$ cat config.mk
export PLATFORM = ihp-sg13g2
export DESIGN_NAME = multicycle_controller
export DESIGN_NICKNAME = d
export VERILOG_FILES = /design/src/rtl/multicycle_controller.sv
export SDC_FILE = /design/constraint.sdc
export NUM_CORES = 1
export LEC_CHECK = 0
export ABC_AREA = 1
export CORE_AREA = 30 30 93 96
export CTS_CLUSTER_DIAMETER = 30
export CTS_CLUSTER_SIZE = 4
export DETAILED_ROUTE_END_ITERATION = 16
export DIE_AREA = 0 0 123 126
export DONT_BUFFER_PORTS = 1
export MAX_ROUTING_LAYER = Metal4
export PLACE_DENSITY = 0.49
export SYNTH_ARGS = -nofsm -noshare
export SYNTH_HDL_FRONTEND = slang
export SYNTH_SLANG_ARGS = --single-unit
$ cat constraint.sdc
create_clock -name clock -period 0.8 [get_ports clock]
set_clock_uncertainty 0.1 [all_clocks]
set_input_delay 0.04 -clock clock [delete_from_list [all_inputs] [get_ports clock]]
set_output_delay 0.04 -clock clock [all_outputs]
set_load 0.05 [all_outputs]
$ cat src/rtl/multicycle_controller.sv
// Multicycle controller: Moore FSM sequencing FETCH/DECODE/EXECUTE for the
// multicycle datapath. Control outputs are decoded from the current state and
// the IR contents, so DECODE sees the freshly latched instruction.
//
// Ports:
//   clock        rising-edge clock
//   reset        asynchronous active-high reset (forces FETCH, outputs idle)
//   INSTRUCTION  IR contents from the datapath
//   FLAGS        {N,Z,C,V} from the datapath
//   A3Src, AdrSrc, FlagUpdate, IRWrite, MemWrite, PCWrite, RegWrite, WD3Src
//   ALUSrcA, ALUSrcB, ResultSrc, RegSrc (2 bits), ALUop, ShiftType (3 bits)
//
// Configuration macro: COND_EXEC_EN -- when defined, a failed ARM condition
// check suppresses PCWrite (BRANCH), RegWrite, MemWrite and FlagUpdate after
// DECODE. When undefined, every instruction executes unconditionally.
module multicycle_controller (
  input  logic        clock,
  input  logic        reset,
  input  logic [31:0] INSTRUCTION,
  input  logic [3:0]  FLAGS,
  output logic        A3Src,
  output logic        AdrSrc,
  output logic        FlagUpdate,
  output logic        IRWrite,
  output logic        MemWrite,
  output logic        PCWrite,
  output logic        RegWrite,
  output logic        WD3Src,
  output logic [1:0]  ALUSrcA,
  output logic [1:0]  ALUSrcB,
  output logic [1:0]  ResultSrc,
  output logic [1:0]  RegSrc,
  output logic [2:0]  ALUop,
  output logic [2:0]  ShiftType
);

  typedef enum logic [3:0] {
    S_FETCH    = 4'd0,
    S_DECODE   = 4'd1,
    S_MEMADR   = 4'd2,
    S_MEMREAD  = 4'd3,
    S_MEMWB    = 4'd4,
    S_MEMWRITE = 4'd5,
    S_EXECR    = 4'd6,
    S_EXECI    = 4'd7,
    S_EXSHIFT  = 4'd8,
    S_ALUWB    = 4'd9,
    S_BRANCH   = 4'd10
  } state_t;

  state_t state;

  // Instruction field extraction
  logic [1:0] op;
  logic       imm;
  logic [3:0] cmd;
  logic       s_bit;
  logic       load;
  logic       link;
  logic [2:0] sh;

  assign op    = INSTRUCTION[27:26];
  assign imm   = INSTRUCTION[25];
  assign cmd   = INSTRUCTION[24:21];
  assign s_bit = INSTRUCTION[20];
  assign load  = INSTRUCTION[20];
  assign link  = INSTRUCTION[24];
  assign sh    = INSTRUCTION[7:5];

  logic is_dp, is_mem, is_br, is_cmp, is_shift, cmd_ok, illegal;
  logic [2:0] alu_op;

  assign is_dp    = (op == 2'b00);
  assign is_mem   = (op == 2'b01);
  assign is_br    = (op == 2'b10);
  assign is_cmp   = (cmd == 4'b1010);
  assign is_shift = is_dp && !imm && (cmd == 4'b1101);

  // cmd to ALU operation; unsupported commands are flagged illegal
  always_comb begin
    alu_op = 3'b000;
    cmd_ok = 1'b1;
    case (cmd)
      4'b0100: alu_op = 3'b000;
      4'b0010: alu_op = 3'b001;
      4'b0000: alu_op = 3'b010;
      4'b1100: alu_op = 3'b011;
      4'b1101: alu_op = 3'b100;
      4'b1010: alu_op = 3'b001;
      default: cmd_ok = 1'b0;
    endcase
  end

  assign illegal = (op == 2'b11) || (is_dp && !cmd_ok) || (is_shift && (sh > 3'd4));

  logic cond_ok;

`ifdef COND_EXEC_EN
  // ARM condition codes evaluated on the live flags
  logic flag_n, flag_z, flag_c, flag_v;
  assign {flag_n, flag_z, flag_c, flag_v} = FLAGS;

  always_comb begin
    cond_ok = 1'b1;
    case (INSTRUCTION[31:28])
      4'b0000: cond_ok = flag_z;
      4'b0001: cond_ok = !flag_z;
      4'b0010: cond_ok = flag_c;
      4'b0011: cond_ok = !flag_c;
      4'b0100: cond_ok = flag_n;
      4'b0101: cond_ok = !flag_n;
      4'b0110: cond_ok = flag_v;
      4'b0111: cond_ok = !flag_v;
      4'b1000: cond_ok = flag_c && !flag_z;
      4'b1001: cond_ok = !flag_c || flag_z;
      4'b1010: cond_ok = (flag_n == flag_v);
      4'b1011: cond_ok = (flag_n != flag_v);
      4'b1100: cond_ok = !flag_z && (flag_n == flag_v);
      4'b1101: cond_ok = flag_z || (flag_n != flag_v);
      4'b1110: cond_ok = 1'b1;
      default: cond_ok = 1'b0;
    endcase
  end
`else
  assign cond_ok = 1'b1;

  logic unused_cond;
  assign unused_cond = ^{FLAGS, INSTRUCTION[31:28]};
`endif

  logic unused_fields;
  assign unused_fields = ^{INSTRUCTION[19:8], INSTRUCTION[4:0]};

  // State register and next-state sequencing
  always_ff @(posedge clock or posedge reset) begin
    if (reset) begin
      state <= S_FETCH;
    end else begin
      case (state)
        S_FETCH:  state <= S_DECODE;
        S_DECODE: begin
          if (illegal)       state <= S_FETCH;
          else if (is_mem)   state <= S_MEMADR;
          else if (is_shift) state <= S_EXSHIFT;
          else if (is_dp)    state <= imm ? S_EXECI : S_EXECR;
          else if (is_br)    state <= S_BRANCH;
          else               state <= S_FETCH;
        end
        S_MEMADR:   state <= load ? S_MEMREAD : S_MEMWRITE;
        S_MEMREAD:  state <= S_MEMWB;
        S_MEMWB:    state <= S_FETCH;
        S_MEMWRITE: state <= S_FETCH;
        S_EXECR:    state <= is_cmp ? S_FETCH : S_ALUWB;
        S_EXECI:    state <= is_cmp ? S_FETCH : S_ALUWB;
        S_EXSHIFT:  state <= S_ALUWB;
        S_ALUWB:    state <= S_FETCH;
        S_BRANCH:   state <= S_FETCH;
        default:    state <= S_FETCH;
      endcase
    end
  end

  // Output decode; reset forces the idle values regardless of state
  always_comb begin
    A3Src      = 1'b0;
    AdrSrc     = 1'b0;
    FlagUpdate = 1'b0;
    IRWrite    = 1'b0;
    MemWrite   = 1'b0;
    PCWrite    = 1'b0;
    RegWrite   = 1'b0;
    WD3Src     = 1'b0;
    ALUSrcA    = 2'b00;
    ALUSrcB    = 2'b00;
    ResultSrc  = 2'b00;
    RegSrc     = 2'b00;
    ALUop      = 3'b000;
    ShiftType  = 3'b111;
    if (!reset) begin
      RegSrc = {is_mem, is_br};
      case (state)
        S_FETCH: begin
          IRWrite   = 1'b1;
          PCWrite   = 1'b1;
          ALUSrcB   = 2'b11;
          ResultSrc = 2'b10;
          RegSrc    = 2'b10;
        end
        S_DECODE: begin
          ALUSrcB   = 2'b11;
          ResultSrc = 2'b10;
        end
        S_MEMADR: begin
          ALUSrcA = 2'b01;
          ALUSrcB = 2'b01;
          ALUop   = 3'b000;
        end
        S_MEMREAD: AdrSrc = 1'b1;
        S_MEMWB: begin
          AdrSrc    = 1'b1;
          ResultSrc = 2'b01;
          RegWrite  = cond_ok;
        end
        S_MEMWRITE: begin
          AdrSrc   = 1'b1;
          MemWrite = cond_ok;
        end
        S_EXECR, S_EXECI: begin
          ALUSrcA    = 2'b01;
          ALUSrcB    = (state == S_EXECI) ? 2'b01 : 2'b00;
          ALUop      = alu_op;
          // CMP always updates flags
          FlagUpdate = (s_bit || is_cmp) && cond_ok;
        end
        S_EXSHIFT: begin
          ALUSrcA   = 2'b10;
          ShiftType = sh;
        end
        S_ALUWB: begin
          ALUSrcA   = 2'b01;
          ResultSrc = 2'b00;
          RegWrite  = cond_ok;
        end
        S_BRANCH: begin
          ALUSrcA   = 2'b01;
          ALUSrcB   = 2'b01;
          ResultSrc = 2'b10;
          PCWrite   = cond_ok;
          // Branch-with-link writes PC+4 into R14
          RegWrite  = link && cond_ok;
          A3Src     = link;
          WD3Src    = link;
        end
        default: ;
      endcase
    end
  end

endmodule
After elaboration in Yosys (flattened, before gate mapping)
Index checks and enable logic that the tools add are counted.
Storage, ports and cells
  register bits after elaboration: 4
  bits of input ports: 38
  output and inout bits: 22
  logic and storage cells: 80
Operators by class
  $lt $le $gt $ge: 1
  equality and inequality tests: 18
  muxes and demuxes: 38
  reduce and logical (&&, ||, !) cells: 22
Operators with widths (number)
  == test 4 bit (second input constant): 6
  2-to-1 mux 4 bit: 6
  case mux 4 bit (6 select lines): 1
  == test 4 x 3 -> 1 bit (second input constant): 5
  2-to-1 mux 1 bit: 16
  2-to-1 mux 3 bit: 5
  == test 4 x 2 -> 1 bit (second input constant): 3
  case mux 3 bit (4 select lines): 1
  OR reduction 2 bit: 6
  2-to-1 mux 2 bit: 5
  zero test 4 bit: 2
  case mux 2 bit (2 select lines): 2
  case mux 2 bit (3 select lines): 1
  OR reduction 3 bit: 2
  OR reduction 6 bit: 1
  OR reduction 5 bit: 1
  == test 2 bit (second input constant): 2
  == test 4 x 1 -> 1 bit (second input constant): 1
  logical AND 1 bit: 4
  greater-than comparator 3 bit (second input constant): 1
  logical OR 1 bit: 3
  == test 2 x 1 -> 1 bit (second input constant): 1
  zero test 1 bit: 2
  zero test 2 bit: 1
  case mux 1 bit (2 select lines): 1

Logic depth before layout (Yosys ltp)
Gate-level depths: netlist (run 1).
  depth in word-level cells: 9
  mapped depth: 9
  gate-level depth less buffers: 9

Worst setup path after synthesis (run 1)
OpenSTA, ideal clock, no wires.
  path kind: register to output
  from: register state[3]
  to: output port ShiftType[0]
  arrival: 1.238 ns
  data required time: 0.660 ns
  path slack: -0.578 ns
  stages on the path, launching flop included: 5
  path buffers: 0
  path through: dfrbpq_1 nor2b_1 nand2_1 nor2_1 nand2b_1
Between the ends
  cells in the longest elaborated chain, start to end: 3
RTL lines
  start, declared: RTL line 51  | state_t state;
  start signal, assigned: RTL line 145  | else if (is_dp) state <= imm ? S_EXECI : S_EXECR;
  start signal, assigned: RTL line 149  | S_MEMADR: state <= load ? S_MEMREAD : S_MEMWRITE;
  start signal, assigned: RTL line 153  | S_EXECR: state <= is_cmp ? S_FETCH : S_ALUWB;
  == test 4 bit: RTL line 181  | case (state)
  2-to-1 mux 3 bit: RTL line 181
  2-to-1 mux 3 bit: RTL line 179  | if (!reset) begin
  end, declared: RTL line 34  | output logic [2:0] ShiftType
Every way passes these cells.

Worst setup path in the final report (run 1)
  from: register state[3]
  to: output port RegSrc[1]
Between the ends
  cells in the longest elaborated chain, start to end: 3
RTL lines
  zero test 4 bit: RTL line 181
  2-to-1 mux 2 bit: RTL line 181
  2-to-1 mux 2 bit: RTL line 179
  end, declared: RTL line 32  | output logic [1:0] RegSrc,
Every way passes these cells.

==> metrics.txt, run 1 <==
normalized max-slew margin=0.932; total iterations of the first detailed-routing run=4; commonest cells after routing, fill and taps aside=buf_8 (26), buf_1 (20), nand2_2 (17); H-tree depth=1; failing checks=setup timing; # port buffers=0; WP depth=7; Yosys reg bits=4; max-cap viol count=0; critical-path maximum fanout=3; RSZ-0062 raised after global routing=true; commonest non-fill, non-tap cell in the layout=buf_8; Global Route Metal3 Usage=0.0498; DRC=0; Comb pwr share=0.785; P_leak=roughly 140 nW; P_sw=0.00129 W; slowest stage cell on the critical path=dfrbpq_2; Non-Filler Instances=162; largest net degree at the start of global routing=9; die area=around 0.015 sq mm; worst path cell trace=buf_8 -> buf_8 -> nor2_2 -> and2_1 -> nand2_2 -> o21ai_1 -> buf_8; Final ANT Viol Nets=0; crit-path leading delay family=buffers and inverters; Via Count=about 860; syn avg cell area=approximately 10 sq um; Total GRT Usage=0.0486; # clock sinks=4; Setup crit end kind=primary output; critical path data required time=roughly 660 ps; grt ovf=0; share of cells above drive strength 1=0.599; GPL Wtd Cong=between 0.6 and 0.7; Worst Tran Pin Value=about 170 ps; WL/cell=between 20 and 30 um; via/cell ratio=5.28; critical path class=register to primary output; Worst-path clk slew=~40 ps; worst setup margin=-340 ps; Total Wirelength=4190 um; Main synth FF type=dfrbpq_1; Metal2 Use GR=0.0956; max incr delay on CP=approximately 210 ps; setup TNS=-6610 ps; Metal4 GRT Util=0; clock power share=0.046; Peak supply drop=~11000 uV; Die H=roughly 130 um; distinct cell type count after synthesis=21; CP Launch Type=register; initial antenna violation count=0; Clock Path Buffers=2; Biggest register=state; Worst Setup SP=state[3]; most frequent CP cell=buf_8; sequential share of power=0.168; Final Hold Viols=0; vias in the first global route=885; fraction of power spent switching nets=0.447; worst hold margin=between 20 and 30 ps; global-route layer with the greatest usage=Metal2; Netlist Area Pre-Place=a little over 0.001 sq mm; Inst Count DP=142; post-route minimum period=about 1100 ps; syn_nets=between 100 and 150; pwr dens=1360 mW/mm^2; Rows=17; core area=around 0.004 sq mm; clock tree root driver cell=buf_2; Hold Path Class=primary input to register; Worst Reg-to-Reg Cells=8; sequential element share of the synthesized area=0.191; Worst Hold Path Cells=3; Setup Viol. Count Final=26; worst-skew pair later-pin latency=~140 ps; critical path arrival=1000 ps; WL Metal3=around 1700 um; CTS Buf Count=3; Metal4 routed WL=between 150 and 200 um; Slew Viols, Final=0; TAP cells=0; hold path startpoint=INSTRUCTION[20]; WL Metal2=approximately 2300 um; pins over their fanout limit=0; largest registers=state: 4 flops; CP Buf/Inv Count=3; nets@finish=around 200; first-pass GRT wire length=around 6000 um; antenna cells=0; num ports=60; DIE WIDTH=around 120 um; RR Startpoint=state[3]; pre-CTS setup slack=-160 ps; total number of yosys warnings=1; fmax=877 MHz; DP Wirelength=roughly 3100 um; layout overhead on the synthesized area=107%; CTS tree=built; DRT iter0 DRCs=57; Largest register FFs=4; crit share post-route=1.42; Initial Utilization=0.255; Internal Pwr Total=about 0.0016 W; cell count after synthesis=~100; run status=finished with violations
power by group through the flow:
stage	clock, W	sequential [W]	combinational, W
global placement	0	0.000467	0.00162
global route	0.000146	0.000492	0.00241
CTS	0.000131	0.000476	0.00201
floorplan	0	0.000484	0.000879
detailed placement	0	0.000467	0.00163
finish	0.000133	0.000487	0.00227
area by class of cell:
type                            instances  area (sq um)
Timing Repair Buffer                   59           904
Sequential cell                         4           203
Clock buffer                            3          27.2
Multi-Input combinational cell         79           855
Fill cell                             237          1890
Inverter                               17           129
repair_timing:
| item | 4_1_cts | 5_1_grt |
|---|---|---|
| pin swaps | 19 | 7 |
| setup endpoints to repair | 26 | 26 |
| hold endpoints to repair | 2 | 0 |
| gates resized for setup | 34 | 14 |
| hold buffers | 3 | 0 |
| setup buffers | 25 | 6 |
per-stage QoR:
step	utilization	total power (W)	cell area [sq um]
after floorplan	-	0.00136	1110
after global placement	0.417	0.00209	1670
after detailed placement	0.417	0.00209	1670
after CTS	0.498	0.00262	2000
after global routing	0.528	0.00305	2120
final	0.528	0.00289	2120
cell families (layout without fill, tap and decap cells):
family / after synthesis / after routing / share of synthesized area
AOI/OAI and AO/OA: 14 / 14 / 0.126
buffers and inverters: 19 / 79 / 0.126
DFF: 4 / 4 / 0.191
and+or+nand+nor: 65 / 65 / 0.557
worst min-delay path, cell delays in order:
cell,delay [ps]
inv_1,50
a22oi_1,80
nand2_1,60
per-layer routing:
metal / up-vias / share of wire
Metal5: - / 0
Metal2: 382 / 0.56
Metal3: 29 / 0.40
Metal1: 445 / -
Metal4: 0 / 0.046
cells in the mapped netlist (3+ instances only):
master | n | share of area
nand2b_1 | 5 | 0.044
nand2_2 | 4 | 0.043
nor2_2 | 4 | 0.043
nor2b_1 | 3 | 0.027
nand3_1 | 6 | 0.053
nand2_1 | 19 | 0.13
inv_1 | 13 | 0.069
a21oi_1 | 8 | 0.071
dfrbpq_1 | 4 | 0.19
o21ai_1 | 5 | 0.044
nor2_1 | 12 | 0.085
nor3_1 | 6 | 0.053
worst paths after layout:
path,end,slack (ps)
worst max-delay path,RegSrc[1],-340
worst min register to register,state[0],390
worst max register to register,state[1],-250
max in group asynchronous,state[3],420
worst min-delay path,state[2],30
min in group asynchronous,state[0],150
(Power assumes the default switching activity.)
==> run 2: changes to the inputs <==
Settings changed: RECOVER_POWER from default to 100.
==> run 2 against run 1 <==
Against the previous run: the run still ends with setup timing unresolved; clock-buffer cell count did not move; largest power group unchanged; non-clock buffer count did not move; worst hold slack about the same; sequential cell count unchanged; register-to-register slack about the same; setup slack lost 6.8 ps; critical path depth unchanged; final cell count is the same; maximum frequency is 0.60% lower; sequential power is essentially flat.
==> metrics.txt, run 2 (synthesis results as in run 1) <==
flip-flop and latch area=slightly above 200 sq um; Largest register FFs=4; antenna cells=0; vias in the first global route=just under 900; max incr delay on CP=~210 ps; critical-path maximum fanout=3; # clock sinks=4; reg2reg end=state[1]; Finished Cell Area=0.00212 sq mm; Setup Viol. Count Final=26; critical path class=register to primary output; setup TNS=-6650 ps; WL/cell=between 20 and 30 um; GPL Wtd Cong=0.691; P_sw=about 0.0013 W; Slew Viols, Final=0; commonest non-fill, non-tap cell in the layout=buf_8; normalized max-slew margin=0.932; CTS Buf Count=3; H-tree depth=1; RR Startpoint=state[3]; hold path startpoint=INSTRUCTION[20]; Via Count=approximately 860; Hold Path Class=primary input to register; slowest stage cell on the critical path=dfrbpq_2; Total Wirelength=around 4200 um; commonest cells after routing, fill and taps aside=buf_8 (26), buf_1 (20), nand2_2 (17); largest registers=state: 4 flops; Worst Tran Pin Value=172 ps; worst setup margin=-347 ps; Biggest register=state; Worst Hold Path Cells=3; critical path arrival=1010 ps; failing checks=setup timing; P_leak=142 nW; total iterations of the first detailed-routing run=4; DRC=0; Rows=17; nets@finish=about 200; first-pass GRT wire length=between 5000 and 6000 um; worst path cell trace=buf_8 -> buf_8 -> nor2_2 -> and2_1 -> nand2_2 -> o21ai_1 -> buf_8; Peak supply drop=11300 uV; DRT iter0 DRCs=57; most frequent CP cell=buf_8; Initial Utilization=0.255; num ports=60; sequential share of power=0.168; Setup crit end kind=primary output; Comb pwr share=0.785; Multi-input gate area=~850 sq um; pins over their fanout limit=0; fraction of power spent switching nets=0.447; Total GRT Usage=0.0486; Die H=between 100 and 150 um; grt ovf=0; clock power share=0.046; crit-path leading delay family=buffers and inverters; fmax=slightly below 900 MHz; pwr dens=between 1000 and 1500 mW/mm^2; Min-Delay Endpoint=state[2]; CTS tree=built; initial antenna violation count=0; Internal Pwr Total=~0.0016 W; post-route minimum period=between 1000 and 1500 ps; layout overhead on the synthesized area=107%; CP Launch Type=register; critical path data required time=between 600 and 700 ps; share of cells above drive strength 1=0.593; Worst Setup SP=state[3]; CP Buf/Inv Count=3; RSZ-0062 raised after global routing=true; Worst Reg-to-Reg Cells=8; clock tree root driver cell=buf_2; worst hold margin=approximately 26 ps; TAP cells=0; FILL cells=238; DP Wirelength=3120 um; largest net degree at the start of global routing=9; crit share post-route=1.43; r2r setup slk=-250 ps; Worst-path clk slew=40 ps; DIE WIDTH=123 um; Placed Area=around 0.0017 sq mm; run status=finished with violations; # port buffers=0; die area=0.0155 sq mm; Final Hold Viols=0; via/cell ratio=about 5.3; worst-skew pair later-pin latency=approximately 140 ps; max-cap viol count=0; core area=approximately 0.004 sq mm; Clock Path Buffers=2; Final ANT Viol Nets=0
[run 2: cell types whose count changed in the layout (fill, tap and decap cells not counted)]
cell and delta:
inv_1 +1, inv_2 -1
[run 2: routing by layer]
layer,vias up,global-route usage,routed length [um]
Metal5,-,-,0
Metal1,445,-,-
Metal3,27,0.0498,1670
Metal4,0,0,170
Metal2,384,0.0956,2360
[run 2: how the worst max path moves through the flow]
stage / depth (start not counted) / end / slack [ps]
after floorplan: 4 / RegWrite / -290
after global placement: 7 / ALUSrcA[1] / -130
after detailed placement: 7 / ShiftType[1] / -160
after CTS: 7 / ShiftType[1] / -300
after global routing: 7 / RegSrc[1] / -400
final: 7 / RegSrc[1] / -350
[run 2: power groups by stage]
stage | Clock, W | Sequential, W | Combinational, W
floorplan | 0 | 0.000484 | 0.000879
global placement | 0 | 0.000467 | 0.00162
detailed placement | 0 | 0.000467 | 0.00163
CTS | 0.000131 | 0.000476 | 0.00201
global route | 0.000146 | 0.000492 | 0.00241
finish | 0.000134 | 0.000487 | 0.00227
[run 2: metrics by stage]
| step | total power [W] | worst slack [ps] | instances | util |
|---|---|---|---|---|
| 6_report | 0.00289 | -347 | 162 | 0.528 |
| 5_1_grt | 0.00305 | -396 | 162 | 0.528 |
| 4_1_cts | 0.00262 | -304 | 159 | 0.498 |
| 3_5_place_dp | 0.00209 | -160 | 142 | 0.417 |
| 3_3_place_gp | 0.00209 | -134 | 142 | 0.417 |
| 2_1_floorplan | 0.00136 | -289 | 102 | - |
[run 2: repair_timing]
action / CTS / global route
pin swaps: 19 / 7
setup endpoints to repair: 26 / 26
setup buffers: 25 / 6
endpoints found under the hold margin: 2 / 0
gates resized for setup: 34 / 14
hold buffers: 3 / 0
[run 2: final cells by class]
class	count	area share
Clock buffer	3	0.0129
Inverter	17	0.0600
Multi-Input combinational cell	79	0.404
Sequential cell	4	0.0961
Timing Repair Buffer	59	0.427
[run 2: worst reg2reg max path, stage delays in order, from the launching register on]
cell	delay (ps)
dfrbpq_2	210
buf_8	90
buf_8	70
nor2_2	70
buf_2	90
nand2_2	70
a21oi_2	80
nand3b_1	100
o21ai_1	50
==> run 3: changes to the inputs <==
Settings changed: ABC_AREA 1 to default, PLACE_DENSITY 0.49 to 0.52, SKIP_LAST_GASP from default to 1.
==> run 3 against run 2 <==
Against the previous run: the run still ends with setup timing unresolved; clock-buffer cell count up 1; worst hold slack worse by 19 ps; final area up 1.5%; routed wire length down 7.0%.
==> metrics.txt, run 3 <==
run status=finished with violations; failing checks=setup timing; Hold Path Class=primary input to asynchronous set/reset pin; Clock Path Buffers=2; cell count after synthesis=roughly 100; largest net degree at the start of global routing=10; # port buffers=0; Via Count=between 800 and 900; Main synth FF type=dfrbpq_1; WL/cell=approximately 24 um; critical path class=register to primary output; Yosys reg bits=4; Finished Cell Area=0.00215 sq mm; antenna cells=0; largest registers=state: 4 flops; Final ANT Viol Nets=0; vias in the first global route=a little under 900; sequential element share of the synthesized area=0.173; DRT iter0 DRCs=49; max-cap viol count=0; GPL Wtd Cong=around 0.66; Worst-path clk slew=30 ps; Multi-input gate area=around 970 sq um; worst path cell trace=buf_2 -> nor2_2 -> and3_2 -> nand2b_1 -> buf_4; fmax=roughly 930 MHz; commonest cells after routing, fill and taps aside=buf_1 (29), buf_8 (18), o21ai_1 (10), buf_2 (10); DRC=0; distinct cell type count after synthesis=27; Non-Filler Instances=approximately 160; Worst Tran Pin Value=about 150 ps; Die H=126 um; normalized max-slew margin=0.938; CP Launch Type=register; pins over their fanout limit=0; critical-path maximum fanout=7; core area=between 0.004 and 0.005 sq mm; total iterations of the first detailed-routing run=4; post-synth top area share=0.173; Total Wirelength=~3900 um; H-tree depth=1; max incr delay on CP=approximately 220 ps; DP Wirelength=3120 um; Setup crit end kind=primary output; Placed Area=0.00182 sq mm; clock power share=0.049; sequential share of power=0.187; Biggest register=state; flip-flop and latch area=slightly above 200 sq um; worst setup margin=-270 ps; worst-skew pair later-pin latency=~140 ps; P_leak=approximately 140 nW; RSZ-0062 raised after global routing=true; Peak supply drop=between 6000 and 7000 uV; Internal Pwr Total=around 0.0017 W; via/cell ratio=5.38; syn_nets=140; first-pass GRT wire length=between 5000 and 6000 um; CTS tree=built; slowest stage cell on the critical path=dfrbpq_2; Final Hold Viols=0; post-route minimum period=1070 ps; initial antenna violation count=0; Slew Viols, Final=0; critical path arrival=930 ps; nets@finish=201; fraction of power spent switching nets=0.430; pre-CTS setup slack=-137 ps; Synth area leader=dfrbpq_1; CTS Buf Count=3; Netlist Area Pre-Place=roughly 0.0011 sq mm; Total GRT Usage=0.0460; crit share post-route=1.34; pwr dens=about 1400 mW/mm^2; commonest non-fill, non-tap cell in the layout=buf_1; total number of yosys warnings=1; grt ovf=0; clock tree root driver cell=buf_2; layout overhead on the synthesized area=89.6%; Initial Utilization=0.282; critical path data required time=660 ps; Rows=17; syn avg cell area=11.1 sq um; share of cells above drive strength 1=0.451; P_sw=~0.0012 W; # clock sinks=4; DIE WIDTH=123 um; Power Total=0.00290 W; TAP cells=0; num ports=60; Comb pwr share=0.765; FILL cells=235; die area=0.0155 sq mm; Largest register FFs=4; Inst Count DP=around 150; top cells by area, synth=dfrbpq_1 (17%), o21ai_1 (8.0%), a21oi_1 (6.4%); Setup Viol. Count Final=26; worst hold margin=~7.6 ps; r2r setup slk=-220 ps; commonest cells in the netlist=nor2_1 (10), o21ai_1 (10), a21oi_1 (8)
-- run 3: cell types whose count changed after synthesis, moves of 3 or more --
| cell | previous run | this run |
|---|---|---|
| nor4_1 | 0 | 3 |
| buf_2 | 0 | 3 |
| o21ai_1 | 5 | 10 |
| and2_1 | 1 | 5 |
| nand2_1 | 19 | 5 |
| inv_1 | 13 | 5 |
| nand2_2 | 4 | 0 |
-- run 3: final timing paths --
| kind | start | endpoint | cells after the start |
|---|---|---|---|
| max | state[1] | ShiftType[1] | 5 |
| min | reset | state[0] | 1 |
| max reg2reg | state[1] | state[1] | 6 |
| min reg2reg | state[0] | state[0] | 4 |
| max in group asynchronous | reset | state[3] | 2 |
| min in group clock | INSTRUCTION[20] | state[1] | 3 |
-- run 3: repair_timing --
action | 4_1_cts | 5_1_grt
pin swaps | 16 | 9
setup buffers | 8 | 4
endpoints found under the setup margin | 26 | 26
hold buffers | 4 | 0
resized for setup | 14 | 11
hold endpoints to repair | 3 | 0
-- run 3: cell type report --
class / instances / area share
Inverter: 6 / 0.0178
Clock buffer: 4 / 0.0161
Multi-Input combinational cell: 85 / 0.450
Sequential cell: 4 / 0.0947
Timing Repair Buffer: 63 / 0.422
-- run 3: power by group through the flow --
stage / Clock, W / Combinational [W] / Sequential (W)
floorplan: 0 / 0.00134 / 0.000457
global placement: 0 / 0.00182 / 0.000528
detailed placement: 0 / 0.00184 / 0.000530
CTS: 0.000143 / 0.00202 / 0.000538
global route: 0.000154 / 0.00235 / 0.000550
finish: 0.000141 / 0.00222 / 0.000542
-- run 3: cell families after synthesis --
| logic type | Yosys count | share of synthesized area |
|---|---|---|
| and+or+nand+nor | 60 | 0.503 |
| AOI/OAI and AO/OA | 23 | 0.199 |
| buffers and inverters | 13 | 0.0994 |
| xor gates and xnor gates | 2 | 0.0256 |
| DFF | 4 | 0.173 |
-- run 3: routing by layer --
metal | track usage | vias up | wire length, um
Metal5 | - | - | 0
Metal4 | 0 | 0 | 86
Metal3 | 0.0455 | 21 | 1520
Metal2 | 0.0926 | 379 | 2300
Metal1 | - | 472 | -
-- run 3: through the flow --
| step | setup TNS, ps | utilization |
|---|---|---|
| after floorplan | -2380 | - |
| after global placement | -1930 | 0.453 |
| after detailed placement | -2220 | 0.453 |
| after CTS | -5570 | 0.505 |
| after global routing | -7180 | 0.535 |
| final | -5850 | 0.535 |
-- run 3: worst max-delay path: cells and delay by family (launching register included) --
kind / cells / cell delay [ps]
and+or+nand+nor: 3 / 360
buffers and inverters: 2 / 220
DFF: 1 / 220
